$ cat src/rtl/motoro3_pwm_capture.sv
// PWM capture: measures the high/low durations of pwmIn in clk cycles and flags a stuck input.
// Optional input deglitch filter is built when MOTORO3_PWM_CAP_DEGLITCH_EN is defined.
module motoro3_pwm_capture #(
    parameter int unsigned      CNT_W     = 13,
    parameter logic [CNT_W-1:0] STUCK_CYC = 13'd8000,
    parameter int unsigned      DGL_N     = 4
) (
    input  logic             clk,
    input  logic             nRst,
    input  logic             pwmIn,
    input  logic             aE,
    input  logic             bE,
    input  logic             cE,
    output logic [CNT_W-1:0] onTime,
    output logic [CNT_W-1:0] offTime,
    output logic             capValid,
    output logic             stuckHi,
    output logic             stuckLo
);
    typedef enum logic [1:0] {IDLE, HIGH, LOW, STUCK} state_t;

    state_t           state_q, state_d;
    logic [1:0]       sync_q;
    logic             pwm_s;
    logic             lvl;
    logic             lvl_d_q;
    logic             rise, fall, en;
    logic [CNT_W-1:0] cnt_q, cnt_d;
    logic [CNT_W-1:0] hi_latch_q, hi_latch_d;
    logic [CNT_W-1:0] on_time_q, on_time_d;
    logic [CNT_W-1:0] off_time_q, off_time_d;
    logic             cap_valid_q, cap_valid_d;
    logic             stuck_hi_q, stuck_hi_d;
    logic             stuck_lo_q, stuck_lo_d;

    assign pwm_s = sync_q[1];

    always_ff @(posedge clk or negedge nRst) begin
        if (!nRst) begin
            sync_q  <= '0;
            lvl_d_q <= 1'b0;
        end else begin
            sync_q  <= {sync_q[0], pwmIn};
            lvl_d_q <= lvl;
        end
    end

`ifdef MOTORO3_PWM_CAP_DEGLITCH_EN
    localparam int unsigned DGL_W = (DGL_N > 1) ? $clog2(DGL_N) : 1;

    logic             pwm_f_q, pwm_f_d;
    logic [DGL_W-1:0] dgl_q, dgl_d;

    // The filtered level flips on the DGL_N-th consecutive cycle of disagreement.
    always_comb begin
        pwm_f_d = pwm_f_q;
        dgl_d   = '0;
        if (pwm_s != pwm_f_q) begin
            if (dgl_q == DGL_W'(DGL_N - 1)) begin
                pwm_f_d = pwm_s;
            end else begin
                dgl_d = dgl_q + DGL_W'(1);
            end
        end
    end

    always_ff @(posedge clk or negedge nRst) begin
        if (!nRst) begin
            pwm_f_q <= 1'b0;
            dgl_q   <= '0;
        end else begin
            pwm_f_q <= pwm_f_d;
            dgl_q   <= dgl_d;
        end
    end

    assign lvl = pwm_f_q;
`else
    assign lvl = pwm_s;
`endif

    assign rise = lvl & ~lvl_d_q;
    assign fall = ~lvl & lvl_d_q;
    assign en   = aE | bE | cE;

    // Edges are checked before the stuck limit so an edge on the limit cycle wins.
    always_comb begin
        state_d     = state_q;
        cnt_d       = cnt_q;
        hi_latch_d  = hi_latch_q;
        on_time_d   = on_time_q;
        off_time_d  = off_time_q;
        cap_valid_d = 1'b0;
        stuck_hi_d  = stuck_hi_q;
        stuck_lo_d  = stuck_lo_q;
        if (!en) begin
            state_d    = IDLE;
            cnt_d      = '0;
            on_time_d  = '0;
            off_time_d = '0;
            stuck_hi_d = 1'b0;
            stuck_lo_d = 1'b0;
        end else begin
            unique case (state_q)
                IDLE: begin
                    if (rise) begin
                        state_d = HIGH;
                        cnt_d   = CNT_W'(1);
                    end else if (cnt_q == STUCK_CYC) begin
                        state_d    = STUCK;
                        stuck_hi_d = lvl;
                        stuck_lo_d = ~lvl;
                    end else begin
                        cnt_d = cnt_q + CNT_W'(1);
                    end
                end
                HIGH: begin
                    if (fall) begin
                        state_d    = LOW;
                        hi_latch_d = cnt_q;
                        cnt_d      = CNT_W'(1);
                    end else if (cnt_q == STUCK_CYC) begin
                        state_d    = STUCK;
                        stuck_hi_d = 1'b1;
                    end else begin
                        cnt_d = cnt_q + CNT_W'(1);
                    end
                end
                LOW: begin
                    if (rise) begin
                        state_d     = HIGH;
                        on_time_d   = hi_latch_q;
                        off_time_d  = cnt_q;
                        cap_valid_d = 1'b1;
                        cnt_d       = CNT_W'(1);
                    end else if (cnt_q == STUCK_CYC) begin
                        state_d    = STUCK;
                        stuck_lo_d = 1'b1;
                    end else begin
                        cnt_d = cnt_q + CNT_W'(1);
                    end
                end
                STUCK: begin
                    if (rise) begin
                        state_d    = HIGH;
                        cnt_d      = CNT_W'(1);
                        stuck_hi_d = 1'b0;
                        stuck_lo_d = 1'b0;
                    end else if (fall) begin
                        state_d    = IDLE;
                        cnt_d      = '0;
                        stuck_hi_d = 1'b0;
                        stuck_lo_d = 1'b0;
                    end
                end
                default: state_d = IDLE;
            endcase
        end
    end

    always_ff @(posedge clk or negedge nRst) begin
        if (!nRst) begin
            state_q     <= IDLE;
            cnt_q       <= '0;
            hi_latch_q  <= '0;
            on_time_q   <= '0;
            off_time_q  <= '0;
            cap_valid_q <= 1'b0;
            stuck_hi_q  <= 1'b0;
            stuck_lo_q  <= 1'b0;
        end else begin
            state_q     <= state_d;
            cnt_q       <= cnt_d;
            hi_latch_q  <= hi_latch_d;
            on_time_q   <= on_time_d;
            off_time_q  <= off_time_d;
            cap_valid_q <= cap_valid_d;
            stuck_hi_q  <= stuck_hi_d;
            stuck_lo_q  <= stuck_lo_d;
        end
    end

    assign onTime   = on_time_q;
    assign offTime  = off_time_q;
    assign capValid = cap_valid_q;
    assign stuckHi  = stuck_hi_q;
    assign stuckLo  = stuck_lo_q;

endmodule

$ cat config.mk
export PLATFORM = asap7
export DESIGN_NAME = motoro3_pwm_capture
export DESIGN_NICKNAME = d
export VERILOG_FILES = /design/src/rtl/motoro3_pwm_capture.sv
export SDC_FILE = /design/constraint.sdc
export NUM_CORES = 1
export LEC_CHECK = 0
export ABC_AREA = 1
export BUFFER_PORTS_ARGS = -buffer_cell BUFx2_ASAP7_75t_R
export CELL_PAD_IN_SITES_DETAIL_PLACEMENT = 2
export CELL_PAD_IN_SITES_GLOBAL_PLACEMENT = 2
export CORE_MARGIN = 1
export CORE_UTILIZATION = 40
export CORNER = WC
export DETAILED_ROUTE_END_ITERATION = 7
export PLACE_DENSITY = 0.87
export RECOVER_POWER = 100
export SLEW_MARGIN = 20
export SYNTH_ARGS = -nofsm -noshare
export SYNTH_HDL_FRONTEND = slang
export SYNTH_SLANG_ARGS = --single-unit
$ cat constraint.sdc
# times in ps, capacitances in fF
create_clock -name clk -period 525 [get_ports clk]
set_clock_uncertainty 15 [all_clocks]
set_input_delay 52.5 -clock clk [delete_from_list [all_inputs] [get_ports clk]]
set_output_delay 52.5 -clock clk [all_outputs]
set_load 1 [all_outputs]
==> results of run 1 <==
[power by group through the flow]
stage                     logic (mW)  registers (mW)  clock network [mW]
final                         0.0695          0.0887              0.0751
after global routing          0.0741          0.0891              0.0796
after CTS                     0.0700          0.0894              0.0758
after detailed placement      0.0693          0.0917                   0
after global placement        0.0685          0.0911                   0
after floorplan               0.0587          0.0892                   0
[area by class of cell]
type                            instances  area [µm²]
Multi-Input combinational cell        164        17.7
Clock inverter                          2       0.160
Tie cell                               60        2.62
Fill cell                             738        54.1
Sequential cell                        60        22.7
Tap cell                               76        2.22
Timing Repair Buffer                   51        3.72
Inverter                               73        3.35
Clock buffer                           14        1.41
[per-layer routing]
layer | part of all wire | routed length, µm | track usage
M2 | 0.40 | 373 | 0.158
M4 | 0.058 | 54 | 0.0234
M7 | 0 | 0 | 0
M5 | 0.018 | 17 | 0.0193
M3 | 0.52 | 487 | 0.159
M6 | 0 | 0 | 0
[worst paths after layout]
kind                            startpoint            end  cells after the start
worst max-delay path            state_q[0]       cnt_q[6]                      8
worst min-delay path                    bE     state_q[1]                      3
worst max register to register  state_q[0]       cnt_q[6]                      8
worst min register to register   sync_q[0]      sync_q[1]                      1
max in group asynchronous             nRst     onTime[10]                      6
min in group asynchronous             nRst  hi_latch_q[7]                      5
[worst reg2reg max path: stages (launching register included)]
cell	delay, ps
DFFASRHQNx1_ASAP7_75t_R	134
INVx2_ASAP7_75t_R	48
NAND2x1_ASAP7_75t_R	47
AOI21x1_ASAP7_75t_R	44
OAI21x1_ASAP7_75t_R	35
NAND2x2_ASAP7_75t_R	47
INVx3_ASAP7_75t_R	25
AO21x2_ASAP7_75t_R	47
NOR2x2_ASAP7_75t_R	15
[sequential cells by signal (all words and copies together), names as in the netlist]
register / flops
sync_q: 2
cnt_q: 13
hi_latch_q: 13
offTime: 13
lvl_d_q: 1
onTime: 13
stuckHi: 1
stuckLo: 1
capValid: 1
state_q: 2
[logic make-up after synthesis]
family,synth area share
DFF,0.507
buffers and inverters,0.0933
AOI/OAI and AO/OA,0.188
and+or+nand+nor,0.211
other,0.000975
[per-stage QoR]
stage	instances	hold WS (ps)
after CTS	493	2.02
final	500	5.53
after floorplan	367	9.25
after global placement	472	44.3
after detailed placement	472	44.4
after global routing	500	2.79
[cell usage after synthesis, drive strengths merged]
cell and n:
AO21 20, OAI22 1, OAI21 11, AND3 18, OA21 4, BUF 10
NOR2 30, NAND3 9, AO22 26, NOR3 3, DFFASRHQN 60, NAND2 19
TIEHI 1, AND2 9, OR3 2, AOI21 11, INV 73, AO32 1
==> results_tabular.tex, run 1 <==
\begin{tabular}{lr}
\hline
Metric & Value \\
\hline
\multicolumn{2}{l}{\textbf{Run status}} \\
\quad Run status & complete, no violations \\
\multicolumn{2}{l}{\textbf{Yosys}} \\
\quad Post-synthesis cell count & 308 \\
\quad Per-instance average area after synthesis & 0.146 µm² \\
\quad Sequential share of the synthesized area & 0.507 \\
\quad Post-synthesis sequential element count & 60 \\
\quad Netlist Area Pre-Place & 44.9 µm² \\
\quad Share of Yosys cell area claimed by the top area cell type & 0.507 \\
\quad Synth top area cells & DFFASRHQNx1\_ASAP7\_75t\_R, AO22x1\_ASAP7\_75t\_R, INVx1\_ASAP7\_75t\_R, NOR2x1\_ASAP7\_75t\_R, AO21x1\_ASAP7\_75t\_R \\
\quad Synthesis Warnings & 1 \\
\quad Post-synthesis cell type with the largest combined area & DFFASRHQNx1\_ASAP7\_75t\_R \\
\quad Number of unique standard cell types used by synthesis & 28 \\
\multicolumn{2}{l}{\textbf{Place}} \\
\quad Instance area after placement & 51.7 µm² \\
\quad Placed wire-length estimate after detailed placement & 688 µm \\
\quad Number of I/O port buffers & 34 \\
\quad GP Congestion & 0.537 \\
\quad Setup slack at placement & 54.5 ps \\
\multicolumn{2}{l}{\textbf{Power and ir drop}} \\
\quad Tot Pwr & 0.233 mW \\
\quad Worst supply voltage drop on vdd & 1920 µV \\
\quad Sequential share of power & 0.380 \\
\quad Power density over cell area & 4320 mW/mm² \\
\quad Int Power & 0.143 mW \\
\quad Clock share of power & 0.322 \\
\quad Switching power total & 0.0896 mW \\
\quad Leakage power figure & 500 nW \\
\quad Fraction of power spent switching nets & 0.384 \\
\quad Combinational power share & 0.298 \\
\multicolumn{2}{l}{\textbf{Clock network}} \\
\quad Post-CTS setup buffers & 0 \\
\quad Number of sinks on the clock net & 60 \\
\quad Buffer levels on the longest clock path & 2 \\
\quad Number of levels in the clock H-tree & 3 \\
\quad Buffer type at the clock tree root & BUFx2\_ASAP7\_75t\_R \\
\quad Clock tree from TritonCTS & done \\
\quad Worst-Skew Late Latency & 95 ps \\
\quad Number of buffers inserted during clock tree synthesis & 9 \\
\quad Quantity of hold-fixing buffers added after cts & 5 \\
\quad Post-cts gate resize count & 0 \\
\quad Clock-pin slew on the worst setup and hold paths & 48 ps \\
\multicolumn{2}{l}{\textbf{Cells and area}} \\
\quad Inserted Diodes & 0 \\
\quad Post-synthesis to final-layout area growth & 20.2\% \\
\quad Layout Nets & 425 \\
\quad Post-Layout Inst Area & 53.9 µm² \\
\quad Util after Layout & 0.499 \\
\quad Fraction of layout instances using a drive strength above 1 & 0.224 \\
\quad Most frequent cells in the layout & INVx1\_ASAP7\_75t\_R, BUFx2\_ASAP7\_75t\_R, DFFASRHQNx1\_ASAP7\_75t\_R, TIEHIx1\_ASAP7\_75t\_R, NOR2x1\_ASAP7\_75t\_R \\
\quad Most common cell after layout, fill and taps aside & INVx1\_ASAP7\_75t\_R \\
\multicolumn{2}{l}{\textbf{STA}} \\
\quad Setup repair after global routing missed its margin & no \\
\quad Period utilisation layout & 0.907 \\
\quad Final hold violation count & 0 \\
\quad Achievable Freq & 2100 MHz \\
\quad Post-route setup slack & 48.7 ps \\
\quad Max-Slew Margin vs Limit & 0.509 \\
\quad Post-route minimum period & 476 ps \\
\quad TNS Setup & 0 ps \\
\quad Final number of setup-violating endpoints & 0 \\
\quad Pin slew with the least headroom to its limit & 157 ps \\
\quad Pins over their slew limit & 0 \\
\multicolumn{2}{l}{\textbf{Critical path}} \\
\quad Critical path peak fanout & 5 \\
\quad Family of cells with the greatest summed delay on the critical path & flip-flops \\
\quad Setup Crit Path Kind & flip-flop to flip-flop \\
\quad Endpoint arrival time on the critical path & 534 ps \\
\quad Largest stage delay on the critical path & 134 ps \\
\quad Category of the worst setup path capture point & flip-flop \\
\quad Required time at the worst-slack endpoint & 583 ps \\
\quad R2R Setup Slk & 49 ps \\
\quad Cell breakdown of the critical path & INVx2, NAND2x1, AOI21x1, OAI21x1, NAND2x2, INVx3, AO21x2, NOR2x2 \\
\quad Startpoint class of the critical path & flip-flop \\
\quad Master of the slowest instance on the critical path & DFFASRHQNx1\_ASAP7\_75t\_R \\
\quad Buffers and inverters on the worst path & 2 \\
\multicolumn{2}{l}{\textbf{Detailed routing}} \\
\quad Per-cell via count in the routed design & 5.94 \\
\quad DR DRC count & 0 \\
\quad Post-detailed-route wirelength per cell & 1.86 µm \\
\quad Detailed Route Iter0 Violations & 62 \\
\quad Routed via count & 2972 \\
\quad Detailed Routing Iterations Pass 1 & 2 \\
\quad Number of nets still failing antenna checks after routing & 0 \\
\quad Total routed wirelength & 932 µm \\
\multicolumn{2}{l}{\textbf{Job}} \\
\quad Max-capacitance violation count & 0 \\
\multicolumn{2}{l}{\textbf{Global routing}} \\
\quad Overall track demand over capacity in global routing & 0.0740 \\
\quad Maximum number of pins on one net before global-route repair & 54 \\
\quad Via count of the first global-routing pass & 2977 \\
\quad Grt ovf & 0 \\
\quad Global-route wire length before repair & 1500 µm \\
\multicolumn{2}{l}{\textbf{Die}} \\
\quad IO Pins & 35 \\
\quad Area enclosed by the die boundary & 159 µm² \\
\quad Core outline area & 108 µm² \\
\quad Height of the die & 12.6 µm \\
\quad Floorplan die width & 12.6 µm \\
\quad Core Rows & 38 \\
\quad Initial standard-cell utilization of the core & 0.415 \\
\multicolumn{2}{l}{\textbf{Min path}} \\
\quad Worst hold path type & input pin to flip-flop \\
\hline
\end{tabular}
Note: power is estimated with default switching activity, not from simulation.
==> run 2, diff against run 1 <==
--- a/config.mk
+++ b/config.mk
@@ -9,6 +9,7 @@
 export BUFFER_PORTS_ARGS = -buffer_cell BUFx2_ASAP7_75t_R
 export CELL_PAD_IN_SITES_DETAIL_PLACEMENT = 2
 export CELL_PAD_IN_SITES_GLOBAL_PLACEMENT = 2
+export CORE_ASPECT_RATIO = 1.2
 export CORE_MARGIN = 1
 export CORE_UTILIZATION = 40
 export CORNER = WC
==> results_tabular.tex, run 2 (same netlist as run 1, synthesis figures left out) <==
\begin{tabular}{lr}
\hline
Metric & Value \\
\hline
\multicolumn{2}{l}{\textbf{Run status}} \\
\quad Run status & complete, no violations \\
\multicolumn{2}{l}{\textbf{STA}} \\
\quad Pin slew with the least headroom to its limit & 291 ps \\
\quad Setup repair after global routing missed its margin & no \\
\quad Achievable Freq & 2100 MHz \\
\quad Pins over their slew limit & 0 \\
\quad Post-route minimum period & 475 ps \\
\quad Post-route setup slack & 49.9 ps \\
\quad TNS Setup & 0 ps \\
\quad Max-Slew Margin vs Limit & 0.0919 \\
\quad Period utilisation layout & 0.905 \\
\quad Final number of setup-violating endpoints & 0 \\
\quad Final hold violation count & 0 \\
\multicolumn{2}{l}{\textbf{Power and ir drop}} \\
\quad Clock share of power & 0.330 \\
\quad Power density over cell area & 4400 mW/mm² \\
\quad Fraction of power spent switching nets & 0.367 \\
\quad Sequential share of power & 0.377 \\
\quad Combinational power share & 0.294 \\
\quad Switching power total & 0.0868 mW \\
\quad Worst supply voltage drop on vdd & 1340 µV \\
\quad Int Power & 0.149 mW \\
\quad Leakage power figure & 498 nW \\
\multicolumn{2}{l}{\textbf{Min path}} \\
\quad Startpoint of the lowest-slack hold path & aE \\
\quad End point of the worst hold path & cnt\_q[0] \\
\quad Worst hold path type & input pin to flip-flop \\
\quad Hold Crit Depth & 3 \\
\multicolumn{2}{l}{\textbf{Critical path}} \\
\quad Cell breakdown of the critical path & NOR2x1, NAND3x1, INVx3, NAND2x2, AND3x1, OA21x2 \\
\quad Critical R2R Launch & state\_q[1] \\
\quad Setup Crit Path Kind & flip-flop to flip-flop \\
\quad R2R Setup Slk & 50 ps \\
\quad Required time at the worst-slack endpoint & 569 ps \\
\quad Critical path peak fanout & 8 \\
\quad Startpoint class of the critical path & flip-flop \\
\quad Capture instance of the worst register-to-register path & cnt\_q[5] \\
\quad Reg2reg path depth & 6 \\
\quad Master of the slowest instance on the critical path & DFFASRHQNx1\_ASAP7\_75t\_R \\
\quad Category of the worst setup path capture point & flip-flop \\
\quad Endpoint arrival time on the critical path & 519 ps \\
\quad Largest stage delay on the critical path & 128 ps \\
\multicolumn{2}{l}{\textbf{Clock network}} \\
\quad Number of buffers inserted during clock tree synthesis & 9 \\
\quad Buffer levels on the longest clock path & 2 \\
\quad Clock-pin slew on the worst setup and hold paths & 29 ps \\
\quad Worst-Skew Late Latency & 89 ps \\
\quad Number of levels in the clock H-tree & 3 \\
\quad Number of sinks on the clock net & 60 \\
\quad Buffer type at the clock tree root & BUFx4\_ASAP7\_75t\_R \\
\quad Post-CTS setup buffers & 0 \\
\quad Clock tree from TritonCTS & done \\
\multicolumn{2}{l}{\textbf{Place}} \\
\quad GP Congestion & 0.542 \\
\quad Setup slack at placement & 67.6 ps \\
\quad Number of I/O port buffers & 34 \\
\quad Placed wire-length estimate after detailed placement & 691 µm \\
\multicolumn{2}{l}{\textbf{Die}} \\
\quad Initial standard-cell utilization of the core & 0.412 \\
\quad Core outline area & 109 µm² \\
\quad IO Pins & 35 \\
\quad Height of the die & 13.6 µm \\
\quad Area enclosed by the die boundary & 159 µm² \\
\quad Core Rows & 42 \\
\quad Floorplan die width & 11.7 µm \\
\multicolumn{2}{l}{\textbf{Detailed routing}} \\
\quad Detailed Route Iter0 Violations & 48 \\
\quad Detailed Routing Iterations Pass 1 & 4 \\
\quad Total routed wirelength & 906 µm \\
\quad Number of nets still failing antenna checks after routing & 0 \\
\quad Per-cell via count in the routed design & 5.91 \\
\quad DR DRC count & 0 \\
\quad Routed via count & 2949 \\
\quad Post-detailed-route wirelength per cell & 1.82 µm \\
\multicolumn{2}{l}{\textbf{Job}} \\
\quad Max-capacitance violation count & 0 \\
\multicolumn{2}{l}{\textbf{Global routing}} \\
\quad Global-route wire length before repair & 1480 µm \\
\quad Grt ovf & 0 \\
\quad Maximum number of pins on one net before global-route repair & 43 \\
\quad Overall track demand over capacity in global routing & 0.0748 \\
\quad Via count of the first global-routing pass & 3030 \\
\multicolumn{2}{l}{\textbf{Cells and area}} \\
\quad Fill cell instance count of the final layout & 708 \\
\quad Fraction of layout instances using a drive strength above 1 & 0.205 \\
\quad Post-synthesis to final-layout area growth & 19.6\% \\
\quad Most common cell after layout, fill and taps aside & INVx1\_ASAP7\_75t\_R \\
\quad Layout Nets & 418 \\
\quad Inserted Diodes & 0 \\
\quad Most frequent cells in the layout & INVx1\_ASAP7\_75t\_R, DFFASRHQNx1\_ASAP7\_75t\_R, TIEHIx1\_ASAP7\_75t\_R \\
\hline
\end{tabular}
run 2: layout make-up:
class / instances / area, µm² / share of cell area
well taps: 84 / 2.45 / 0.0457
multi-input cells: 164 / 17.6 / 0.328
inverters: 73 / 3.35 / 0.0625
repair buffers: 44 / 3.28 / 0.0611
clock buffers: 13 / 1.55 / 0.0288
flip-flops and latches: 60 / 22.7 / 0.424
tie cells: 60 / 2.62 / 0.0489
clock inverters: 1 / 0.0729 / 0.00136
run 2: per-layer routing:
layer  wire length [µm]  up-vias  track usage
M1                    -     1123            -
M2                  333     1694        0.146
M3                  503      100        0.170
M4                   46       30       0.0238
M5                   22        2       0.0215
M6                    0        0            0
M7                    0        -            0
run 2: power groups by stage:
stage	Clock (mW)	Combinational [mW]	Sequential (mW)
after global routing	0.0833	0.0739	0.0898
after global placement	0	0.0691	0.0911
after CTS	0.0796	0.0708	0.0897
after detailed placement	0	0.0700	0.0916
after floorplan	0	0.0587	0.0892
final	0.0780	0.0694	0.0890
run 2: stage by stage:
stage	cell area (µm²)	hold WS, ps	total power, mW	utilization	instances
global placement	52.0	44.5	0.160	0.477	480
finish	53.7	13.7	0.236	0.492	499
global route	53.7	10.4	0.247	0.492	499
floorplan	47.4	9.25	0.148	-	367
CTS	53.9	3.01	0.240	0.495	498
detailed placement	52.0	44.6	0.162	0.477	480
run 2: worst max-delay path: cells and delay by family (launching register included):
kind / cells / cell delay, ps
buffers and inverters: 1 / 25
DFF: 1 / 128
and+or+nand+nor: 4 / 237
AOI/OAI and AO/OA: 1 / 39
run 2: worst max path at each step:
stage                    start        to  slack, ps  depth (start not counted)
floorplan            sync_q[1]  cnt_q[6]         91                          8
global placement    state_q[0]  cnt_q[6]         74                          8
detailed placement  state_q[0]  cnt_q[6]         68                          8
CTS                 state_q[0]  cnt_q[6]         61                          8
global route        state_q[1]  cnt_q[5]         32                          6
finish              state_q[1]  cnt_q[5]         50                          6
run 2: what timing repair did:
item,4_1_cts,5_1_grt
endpoints found under the hold margin,42,8
gates resized for setup,0,0
hold buffers,4,1
==> run 3, diff against run 2 <==
--- a/config.mk
+++ b/config.mk
@@ -6,14 +6,15 @@
 export NUM_CORES = 1
 export LEC_CHECK = 0
 export ABC_AREA = 1
-export BUFFER_PORTS_ARGS = -buffer_cell BUFx2_ASAP7_75t_R
 export CELL_PAD_IN_SITES_DETAIL_PLACEMENT = 2
 export CELL_PAD_IN_SITES_GLOBAL_PLACEMENT = 2
 export CORE_ASPECT_RATIO = 1.2
 export CORE_MARGIN = 1
-export CORE_UTILIZATION = 40
+export CORE_UTILIZATION = 43
 export CORNER = WC
 export DETAILED_ROUTE_END_ITERATION = 7
+export DONT_BUFFER_PORTS = 1
+export HOLD_SLACK_MARGIN = 15.0
 export PLACE_DENSITY = 0.87
 export RECOVER_POWER = 100
 export SLEW_MARGIN = 20
==> constraint.sdc (replaced) <==
# times in ps, capacitances in fF
create_clock -name clk -period 502 [get_ports clk]
set_clock_uncertainty 15 [all_clocks]
set_input_delay 50.2 -clock clk [delete_from_list [all_inputs] [get_ports clk]]
set_output_delay 50.2 -clock clk [all_outputs]
set_load 1 [all_outputs]
==> results_tabular.tex, run 3 (same netlist as run 1, synthesis figures left out) <==
\begin{tabular}{lr}
\hline
Metric & Value \\
\hline
\multicolumn{2}{l}{\textbf{Die}} \\
\quad Floorplan die width & 11.3 µm \\
\quad Height of the die & 13.2 µm \\
\quad Initial standard-cell utilization of the core & 0.436 \\
\quad IO Pins & 35 \\
\quad Area enclosed by the die boundary & 149 µm² \\
\quad Core Rows & 41 \\
\quad Core outline area & 103 µm² \\
\multicolumn{2}{l}{\textbf{STA}} \\
\quad Setup repair after global routing missed its margin & no \\
\quad Achievable Freq & 2120 MHz \\
\quad Pins over their slew limit & 61 \\
\quad Max-Slew Margin vs Limit & -0.289 \\
\quad Post-route minimum period & 472 ps \\
\quad Pin slew with the least headroom to its limit & 413 ps \\
\quad TNS Setup & 0 ps \\
\quad Final hold violation count & 0 \\
\quad Worst hold slack & 22.5 ps \\
\quad Period utilisation layout & 0.940 \\
\quad Final number of setup-violating endpoints & 0 \\
\multicolumn{2}{l}{\textbf{Clock network}} \\
\quad Number of sinks on the clock net & 60 \\
\quad Number of buffers inserted during clock tree synthesis & 9 \\
\quad Clock-pin slew on the worst setup and hold paths & 31 ps \\
\quad Clock tree from TritonCTS & done \\
\quad Buffer type at the clock tree root & BUFx4\_ASAP7\_75t\_R \\
\quad Buffer levels on the longest clock path & 2 \\
\quad Number of levels in the clock H-tree & 3 \\
\quad Worst-Skew Late Latency & 89 ps \\
\quad Post-CTS setup buffers & 0 \\
\multicolumn{2}{l}{\textbf{Global routing}} \\
\quad Overall track demand over capacity in global routing & 0.0794 \\
\quad Global routing's busiest layer & M3 \\
\quad Global-route wire length before repair & 1500 µm \\
\quad M3 GRT Util & 0.179 \\
\quad M4 usage in global routing & 0.0218 \\
\quad Maximum number of pins on one net before global-route repair & 61 \\
\quad Grt ovf & 0 \\
\quad Via count of the first global-routing pass & 2908 \\
\quad M2 usage & 0.161 \\
\multicolumn{2}{l}{\textbf{Place}} \\
\quad Instance area after placement & 49.4 µm² \\
\quad GP Congestion & 0.562 \\
\quad Placed wire-length estimate after detailed placement & 693 µm \\
\quad Number of I/O port buffers & 0 \\
\multicolumn{2}{l}{\textbf{Cells and area}} \\
\quad Area occupied by registers & 22.7 µm² \\
\quad Post-synthesis to final-layout area growth & 16.4\% \\
\quad Inserted Diodes & 0 \\
\quad Post-Layout Inst Area & 52.2 µm² \\
\quad Area of combinational cells with multiple inputs & 17.8 µm² \\
\quad Fill cell instance count of the final layout & 692 \\
\quad Layout Nets & 393 \\
\quad Most frequent cells in the layout & INVx1\_ASAP7\_75t\_R, DFFASRHQNx1\_ASAP7\_75t\_R, TIEHIx1\_ASAP7\_75t\_R \\
\quad Most common cell after layout, fill and taps aside & INVx1\_ASAP7\_75t\_R \\
\quad Fraction of layout instances using a drive strength above 1 & 0.164 \\
\multicolumn{2}{l}{\textbf{Detailed routing}} \\
\quad DR DRC count & 0 \\
\quad Number of nets still failing antenna checks after routing & 0 \\
\quad Detailed Route Iter0 Violations & 61 \\
\quad Post-detailed-route wirelength per cell & 1.95 µm \\
\quad Total routed wirelength & 922 µm \\
\quad Per-cell via count in the routed design & 6.05 \\
\quad Routed via count & 2862 \\
\quad Detailed Routing Iterations Pass 1 & 2 \\
\multicolumn{2}{l}{\textbf{Job}} \\
\quad Max-capacitance violation count & 0 \\
\multicolumn{2}{l}{\textbf{Run status}} \\
\quad Failing checks & max-slew violations \\
\quad Run status & finished, violations left \\
\multicolumn{2}{l}{\textbf{Power and ir drop}} \\
\quad Power density over cell area & 4890 mW/mm² \\
\quad Clock share of power & 0.349 \\
\quad Fraction of power spent switching nets & 0.369 \\
\quad Combinational power share & 0.287 \\
\quad Worst supply voltage drop on vdd & 1430 µV \\
\quad Leakage power figure & 449 nW \\
\quad Sequential share of power & 0.364 \\
\quad Int Power & 0.161 mW \\
\quad Switching power total & 0.0943 mW \\
\multicolumn{2}{l}{\textbf{Critical path}} \\
\quad Setup Crit Path Kind & flip-flop to flip-flop \\
\quad Category of the worst setup path capture point & flip-flop \\
\quad Startpoint class of the critical path & flip-flop \\
\quad Endpoint arrival time on the critical path & 516 ps \\
\quad Critical path peak fanout & 8 \\
\quad Required time at the worst-slack endpoint & 546 ps \\
\multicolumn{2}{l}{\textbf{Min path}} \\
\quad Worst hold path type & input pin to flip-flop \\
\hline
\end{tabular}
## run 3: changes by cell type in the layout (fill, tap and decap cells not counted), sizes merged
cell  change
BUF      -25
INV       +1
## run 3: layer usage
layer	up-vias	share of wire	routed length [µm]
M1	1073	-	-
M3	112	0.56	519
M2	1648	0.35	321
M6	0	0	0
M5	0	0.025	23
M4	29	0.063	58
M7	-	0	0
## run 3: final timing paths
check,from,to,slack [ps],cells after the start
setup / recovery,sync_q[1],cnt_q[6],30,9
hold / removal,pwmIn,sync_q[0],22,4
setup reg to reg,sync_q[1],cnt_q[6],30,9
hold reg to reg,sync_q[0],sync_q[1],56,1
max in group asynchronous,nRst,offTime[9],271,4
min in group asynchronous,nRst,state_q[0],111,4
## run 3: critical path, cell delays in order (launching register included)
cell	delay (ps)
DFFASRHQNx1_ASAP7_75t_R	139
INVx4_ASAP7_75t_R	28
NAND2x1_ASAP7_75t_R	37
NAND3x2_ASAP7_75t_R	35
INVx3_ASAP7_75t_R	19
NAND2x2_ASAP7_75t_R	31
NAND2x2_ASAP7_75t_R	49
INVx3_ASAP7_75t_R	24
AO21x2_ASAP7_75t_R	47
NOR2x2_ASAP7_75t_R	14
## run 3: power groups by stage
stage	sequential (mW)	clock (mW)	combinational [mW]
after floorplan	0.0933	0	0.0613
after global placement	0.0947	0	0.0669
after detailed placement	0.0952	0	0.0690
after CTS	0.0932	0.0904	0.0741
after global routing	0.0938	0.0940	0.0781
final	0.0931	0.0891	0.0734
## run 3: final cells by class
| class | count | share of cell area |
|---|---|---|
| Timing Repair Buffer | 19 | 0.0271 |
| Tap cell | 82 | 0.0458 |
| Tie cell | 60 | 0.0503 |
| Sequential cell | 60 | 0.436 |
| Inverter | 73 | 0.0642 |
| Multi-Input combinational cell | 164 | 0.342 |
| Clock inverter | 2 | 0.00335 |
| Clock buffer | 13 | 0.0321 |
## run 3: repair_timing
action                     in CTS  in global routing
hold endpoints to repair       63                  0
setup endpoints to repair       0                  0
hold buffers                   13                  0
## run 3: per-stage QoR
stage               setup WS (ps)  cells  utilization  power, mW
floorplan                    67.9    367            -      0.155
global placement             51.3    445        0.481      0.162
detailed placement           40.9    445        0.481      0.164
CTS                          36.4    473        0.510      0.258
global route                 14.2    473        0.508      0.266
finish                       30.3    473        0.508      0.256
